<file path="config.mk">
export PLATFORM = asap7
export DESIGN_NAME = sysid_timeout_ctr
export DESIGN_NICKNAME = d
export VERILOG_FILES = /design/src/rtl/sysid_pkg.sv /design/src/rtl/sysid_timeout_ctr.sv
export SDC_FILE = /design/constraint.sdc
export NUM_CORES = 1
export LEC_CHECK = 0
export ABC_CLOCK_PERIOD_IN_PS = 230
export BUFFER_PORTS_ARGS = -buffer_cell BUFx2_ASAP7_75t_R
export CORE_UTILIZATION = 46
export CORNER = BC
export DETAILED_ROUTE_END_ITERATION = 7
export GPL_ROUTABILITY_DRIVEN = 0
export GPL_TIMING_DRIVEN = 0
export PLACE_DENSITY_LB_ADDON = 0.25
export SLEW_MARGIN = 40
export SYNTH_ARGS = -nofsm -noshare
export SYNTH_HDL_FRONTEND = slang
export SYNTH_SLANG_ARGS = --single-unit
</file>
<file path="constraint.sdc">
# times in ps, capacitances in fF
create_clock -name clk -period 230 [get_ports clk]
set_input_delay 34.5 -clock clk [delete_from_list [all_inputs] [get_ports clk]]
set_output_delay 34.5 -clock clk [all_outputs]
set_load 1 [all_outputs]
</file>
<file path="src/rtl/sysid_pkg.sv">
// Shared definitions for the system-ID checker: FSM encoding, default
// expected words and the Avalon word addresses of the ID slave.
package sysid_pkg;

  typedef enum logic [2:0] {
    ST_IDLE  = 3'd0,
    ST_RD_ID = 3'd1,
    ST_RD_TS = 3'd2,
    ST_CMP   = 3'd3,
    ST_FIN   = 3'd4
  } state_t;

  localparam logic [31:0] DEFAULT_EXPECTED_ID = 32'h6B4AC772;
  localparam logic [31:0] DEFAULT_EXPECTED_TS = 32'h4DFA7339;

  localparam logic ADDR_ID = 1'b0;
  localparam logic ADDR_TS = 1'b1;

  // Counter width able to hold the limit value itself; never below one bit.
  function automatic int ctr_width(input int limit);
    return (limit < 1) ? 1 : $clog2(limit + 1);
  endfunction

endpackage

</file>
<file path="src/rtl/sysid_timeout_ctr.sv">
// Stall counter for one Avalon read: counts stalled cycles and flags when the
// count sits at a nonzero limit. A zero limit never expires.
module sysid_timeout_ctr
  import sysid_pkg::*;
#(
  parameter int W = 8
) (
  input  logic         clk,
  input  logic         reset,
  input  logic         clear,
  input  logic         enable,
  input  logic [W-1:0] limit,
  output logic         expired
);

  logic [W-1:0] count;

  assign expired = (limit != '0) && (count == limit);

  // Clear wins over enable; the count saturates at the limit.
  always_ff @(posedge clk) begin
    if (reset || clear) begin
      count <= '0;
    end else if (enable && !expired) begin
      count <= count + 1'b1;
    end
  end

endmodule

</file>
# Word level (Yosys, flattened, before mapping)
# Index checks and enable logic that the tools add are counted.
# op_classes
addsub,1
n_eq_ne,1
n_reduce_logical,5
# ops
cell,n
$add A8 B1 Y8 const B,1
$eq A8 B8 Y1,1
$reduce_bool A8 Y1,1
$logic_and A1 B1 Y1,2
$logic_not A1 Y1,1
$logic_or A1 B1 Y1,1
# totals
regBits,8
inputBits,12
out_inout_bits,1

# Logic depth before layout (Yosys ltp)
# Gate-level depths: netlist of the first run.
# logic_depth
ltp_word,4
depth_mapped,6

# Least setup slack after synthesis of the first run
# Ideal clock, no wire load.
# synth_path
path_kind,register -> register
startpoint,reg count[1]
endpoint,reg count[7]
t_arrival_ps,170.5
required_ps,214.8
slack_ps,44.3
path_stages_with_launch,7
n_path_buf,0
synth_period_minus_slack_ps,185.7
path_cell_list,DFFHQNx1 XNOR2x2 OR4x1 OR3x2 INVx4 OR4x1 AND3x2
# synth_between
elab_chain_cells,4
word_cells_on_any_way,5
cone_classes,1 x add/sub; 1 x eq/ne; 3 x reduce/logical
# synth_lines
element,line,rtl
"start, declared",sysid_timeout_ctr.sv:16,logic [W-1:0] count;
"start signal, assigned",sysid_timeout_ctr.sv:25,count <= count + 1'b1;
$eq A8 B8 Y1,sysid_timeout_ctr.sv:18,assign expired = (limit != '0) && (count == limit);
$logic_and A1 B1 Y1,sysid_timeout_ctr.sv:18,
net expired,sysid_timeout_ctr.sv:13,output logic expired
$logic_not A1 Y1,sysid_timeout_ctr.sv:24,end else if (enable && !expired) begin
$logic_and A1 B1 Y1,sysid_timeout_ctr.sv:24,
# The timed path passes the listed nets, and every way through them passes these cells.
# A chain may end at the register's enable or synchronous reset.

# Worst setup path in the final report of the first run
# layout_path
startpoint,reg count[6]
endpoint,out expired
# layout_between
elab_chain_cells,2
# layout_lines
element,line
$eq A8 B8 Y1,sysid_timeout_ctr.sv:18
$logic_and A1 B1 Y1,sysid_timeout_ctr.sv:18
"end, declared",sysid_timeout_ctr.sv:13
# No other way between the ends.

==> metrics.md, run 1 <==
| Metric | Value |
|---|---|
| Status | finished clean |
| Routed WL | 136 um |
| Min cycle time layout | 224 ps |
| Die Width | 6.11 um |
| Placed insts | 101 |
| Average footprint of a synthesized cell | 0.127 um2 |
| CTS tree | built |
| Post-Syn Nets | 73 |
| Core area | 15.3 um2 |
| Post-DRT Antenna Nets | 0 |
| Pwr per Cell Area | 11000 mW/mm2 |
| # setup viols final | 0 |
| Crit path cell chain | XNOR2x2 -> OR4x1 -> OR3x2 -> INVx4 -> BUFx2 |
| Chip height | 6.11 um |
| CP startpoint kind | flop |
| Maxcap violations | 0 |
| Vias per inst | 5.67 |
| Stages on worst setup path | 5 |
| Root Driver | BUFx2 |
| CTS Hold Bufs | 0 |
| Top Registers | count x8 |
| Fraction of layout cells with a size suffix above 1 | 0.447 |
| Pin count of the biggest net entering global routing | 9 |
| RSZ-0062 raised after global routing | false |
| Fillers | 93 |
| Hold depth | 3 |
| Cells after synthesis | 61 |
| Multi-input logic area | 4.96 um2 |
| WHS | 35.3 ps |
| Die area | 37.3 um2 |
| Hold Startpoint | clear |
| Synth Cell Area | 7.77 um2 |
| Clock latency on the worst-skew pair | 28 ps |
| Critical Path Max Stage Delay | 46 ps |
| Critical path's top delay family | simple AND/OR/NAND/NOR gates |
| Yosys reg bits | 8 |
| Fin util | 0.632 |
| Clock skew | 1.26 ps |
| Final Slew Violations | 0 |
| Nets | 90 |
| Final period util | 0.976 |
| GRT overflow | 0 |
| Layout Cells excl Fill | 104 |
| Req. time, crit path | 196 ps |
| Row cnt | 14 |
| F_max | 4.46 GHz |
| Worst Setup End Kind | output pin |
| DR vias | 590 |
| Slew margin rel. | 0.866 |
| Setup bufs post-CTS | 0 |
| Hold crit path type | in2reg |
| Starting DRT DRC Count | 1 |
| I/O pins | 13 |
| Total global-route track usage | 0.0510 |
| PortBufs | 12 |
| Cts repair resizes | 0 |
| Yosys cell types | 19 |
| First-pass GRT wire length | 226 um |
| Worst r2r src | count[1] |
| FF/Latch Area | 2.33 um2 |
| Critical path peak fanout | 6 |
| # clock sinks | 8 |
| Reg with most FFs | count |
| Syn. warnings | 1 |
| Worst-case clock buffer depth | 2 |
| Inserted Diodes | 0 |
| LEAKAGE | 0.00614 uW |
| Critical Path Start | count[6] |
| Clock-pin slew on the worst setup and hold paths | 12 ps |
| Initial Utilization | 0.508 |
| Worst slew pin tran | 42.7 ps |
| Seq/Total Area, Yosys | 0.300 |
| Setup CP Type | reg2out |
| Max reg flops | 8 |
| Setup TNS | 0 ps |
| Routed WL per cell | 1.31 um |
| TritonCTS Buffers | 3 |
| Worst R2R Path Depth | 6 |
| Detailed placement HPWL | 107 um |
| Area delta synth->final | 24.6% |
| Pre-antenna DRT Iters | 2 |
| Buf/Inv on CP | 2 |
| CP max-delay cell | DFFHQNx1 |
| Fin. Hold Viols | 0 |
| DRC viols | 0 |
| Vias in the first global route | 554 |
| Data arrival time of the critical path | 190 ps |
| Peak supply drop | 2.00 mV |
| H-tree levels | 1 |
==> placed cells by master (no fill, tap or decap), drive strengths merged <==
master / n
XNOR2: 9
AO31: 1
OR4: 7
OA211: 2
DFFHQN: 8
OR3: 3
INV: 10
AND2: 2
OA31: 1
AND3: 6
AO21: 5
OAI21: 1
NOR2: 3
BUF: 15
NAND2: 3
==> kinds of logic (layout without fill, tap and decap cells) <==
logic type      after synthesis  count (layout)  share of synthesized area
compound gates               10              10                      0.159
xor+xnor                      9               9                      0.188
buf+inv                      10              25                     0.0619
flops                         8               8                      0.300
simple gates                 24              24                      0.291
==> worst paths after layout <==
check | to | slack, ps
worst max register to register | count[7] | 43
worst max-delay path | expired | 6
worst min register to register | count[7] | 60
worst min-delay path | count[1] | 35
==> cell usage after synthesis, drive strengths merged <==
cell type | number | area share
OAI21 | 1 | 0.015
XNOR2 | 9 | 0.19
DFFHQN | 8 | 0.30
OR4 | 7 | 0.094
OA31 | 1 | 0.028
AO21 | 5 | 0.056
AO31 | 1 | 0.030
AND2 | 2 | 0.023
OR3 | 3 | 0.036
OA211 | 2 | 0.030
AND3 | 6 | 0.071
NOR2 | 3 | 0.034
INV | 10 | 0.062
NAND2 | 3 | 0.034
==> report_power, final <==
part           switching (uW)  total (uW)  internal (uW)
logic                    6.47        16.5           10.0
clock network            18.4        35.9           17.5
registers               0.909        54.1           53.2
total                    25.8         106           80.7
==> routing by layer <==
metal | part of all wire | wire length, um | global-route usage | vias up
M7 | 0 | 0 | 0 | -
M6 | 0 | 0 | 0 | 0
M5 | 0.051 | 7 | 0.0364 | 0
M4 | 0.12 | 16 | 0.0283 | 11
M3 | 0.43 | 59 | 0.0863 | 35
M2 | 0.39 | 53 | 0.103 | 306
M1 | - | - | - | 238
==> tightest hold or removal path, delay by kind of cell <==
family	cells	cell delay (ps)
buffers and inverters	1	10
and+or+nand+nor	2	29
==> area by class of cell <==
type	instances	area share
inverter	10	0.0497
clock buffer	3	0.0226
multi-input combinational	43	0.512
sequential	8	0.241
timing repair buffer	12	0.0904
tap	28	0.0843
==> per-stage QoR <==
stage	total power [uW]	instance area [um2]	worst slack, ps
2_1_floorplan	65.8	7.77	44.3
3_3_place_gp	72.1	9.46	36.4
3_5_place_dp	72.1	9.46	36.8
4_1_cts	107	9.68	5.35
5_1_grt	109	9.68	0.285
6_report	106	9.68	5.53
No activity file was read; power rests on OpenSTA's default activity.
==> run 2: changes to the inputs <==
--- a/config.mk
+++ b/config.mk
@@ -9,10 +9,13 @@
 export BUFFER_PORTS_ARGS = -buffer_cell BUFx2_ASAP7_75t_R
 export CORE_UTILIZATION = 46
 export CORNER = BC
+export CTS_CLUSTER_SIZE = 24
 export DETAILED_ROUTE_END_ITERATION = 7
 export GPL_ROUTABILITY_DRIVEN = 0
 export GPL_TIMING_DRIVEN = 0
+export MAX_ROUTING_LAYER = M5
 export PLACE_DENSITY_LB_ADDON = 0.25
+export RECOVER_POWER = 100
 export SLEW_MARGIN = 40
 export SYNTH_ARGS = -nofsm -noshare
 export SYNTH_HDL_FRONTEND = slang
==> run 2 against run 1 <==
  * Sequential power is essentially flat
  * Non-clock buffer count unchanged
  * Critical path depth is the same
  * Cell count unchanged
  * Die area did not move
  * Register-to-register slack about the same
  * Worst setup slack about the same
  * Via count down 0.68%
  * Worst hold slack got worse by 0.32 ps
  * Critical path type unchanged
  * Routed wire length did not move
  * Core utilization unchanged
==> metrics.md, run 2 (synthesized netlist as in run 1, its figures left out) <==
| Metric | Value |
|---|---|
| Chip height | 6.11 um |
| Post-DRT Antenna Nets | 0 |
| Row cnt | 14 |
| LEAKAGE | 0.00614 uW |
| Max reg flops | 8 |
| Die area | 37.3 um2 |
| Clock latency on the worst-skew pair | 28 ps |
| Vias in the first global route | 550 |
| Routed WL | 136 um |
| Placed insts | 101 |
| Final Cell Area | 9.68 um2 |
| TritonCTS Buffers | 3 |
| RSZ-0062 raised after global routing | false |
| Inserted Diodes | 0 |
| Cts repair resizes | 0 |
| Peak supply drop | 2.00 mV |
| Initial Utilization | 0.508 |
| Pwr per Cell Area | 11000 mW/mm2 |
| H-tree levels | 1 |
| DRC viols | 0 |
| Dpl ws | 36.7 ps |
| Nets | 90 |
| CP startpoint kind | flop |
| DR vias | 586 |
| Hold crit path type | in2reg |
| Most common cell after layout, fill and taps aside | BUFx2 |
| Core area | 15.3 um2 |
| Fraction of layout cells with a size suffix above 1 | 0.447 |
| Placed Area | 9.46 um2 |
| Top Registers | count x8 |
| Pre-antenna DRT Iters | 2 |
| Critical path peak fanout | 6 |
| Worst-case clock buffer depth | 2 |
| Setup TNS | 0 ps |
| Status | finished clean |
| F_max | 4.46 GHz |
| Final period util | 0.976 |
| Commonest non-fill, non-tap cells in the layout | BUFx2, INVx1, XNOR2x2, DFFHQNx1, OR4x1 |
| Die Width | 6.11 um |
| Fin. Hold Viols | 0 |
| Area delta synth->final | 24.6% |
| Layout Cells excl Fill | 104 |
| CTS Hold Bufs | 0 |
| Setup slack, reg-to-reg | 43 ps |
| Data arrival time of the critical path | 190 ps |
| Final Slew Violations | 0 |
| # clock sinks | 8 |
| Slew margin rel. | 0.867 |
| Maxcap violations | 0 |
| Root Driver | BUFx2 |
| Vias per inst | 5.63 |
| GRT overflow | 0 |
| Pin count of the biggest net entering global routing | 9 |
| Detailed placement HPWL | 107 um |
| First-pass GRT wire length | 227 um |
| CTS tree | built |
| Routed WL per cell | 1.31 um |
| Starting DRT DRC Count | 1 |
| Min cycle time layout | 224 ps |
| Clock-pin slew on the worst setup and hold paths | 12 ps |
| Req. time, crit path | 196 ps |
| I/O pins | 13 |
| # setup viols final | 0 |
| Worst Setup End Kind | output pin |
| Setup CP Type | reg2out |
| Fin util | 0.632 |
| Clock skew | 1.18 ps |
| Total global-route track usage | 0.0661 |
| Post-route setup slack | 5.54 ps |
| PortBufs | 12 |
| Setup bufs post-CTS | 0 |
| Worst slew pin tran | 42.6 ps |
| Reg with most FFs | count |
-- run 2: cell counts in the layout (fill, tap and decap cells not counted) --
Identical to the previous run, type by type.
-- run 2: path summary, 6_finish.rpt --
check,startpoint,cells past startpoint,to
worst max-delay path,count[7],5,expired
worst min-delay path,clear,3,count[1]
worst max register to register,count[1],6,count[7]
worst min register to register,count[7],3,count[7]
-- run 2: cell type report --
cell class	count	area (um2)
Multi-Input combinational cell	43	4.96
Sequential cell	8	2.33
Clock buffer	3	0.219
Fill cell	93	5.63
Inverter	10	0.481
Timing Repair Buffer	12	0.875
Tap cell	28	0.816
-- run 2: stage by stage --
stage	hold WS [ps]	power, uW
after global routing	36.4	109
after detailed placement	58.8	72.1
final	35.0	106
after CTS	35.0	107
after global placement	58.2	72.1
after floorplan	48.8	65.8
-- run 2: power breakdown --
part	internal [uW]	switching, uW
registers	53.2	0.906
clock network	17.5	18.3
logic	10.0	6.45
total	80.7	25.6
-- run 2: critical path, cell delays in order (launching register included) --
cell and delay [ps]:
DFFHQNx1 45, XNOR2x2 28, OR4x1 31, OR3x2 32
INVx4 10, BUFx2 15
-- run 2: routing by layer --
layer	vias up	GRT usage	routed length, um
M6	0	-	0
M4	11	0.0272	15
M5	0	0.0340	6
M7	-	-	0
M3	26	0.0881	61
M2	310	0.103	53
M1	239	-	-
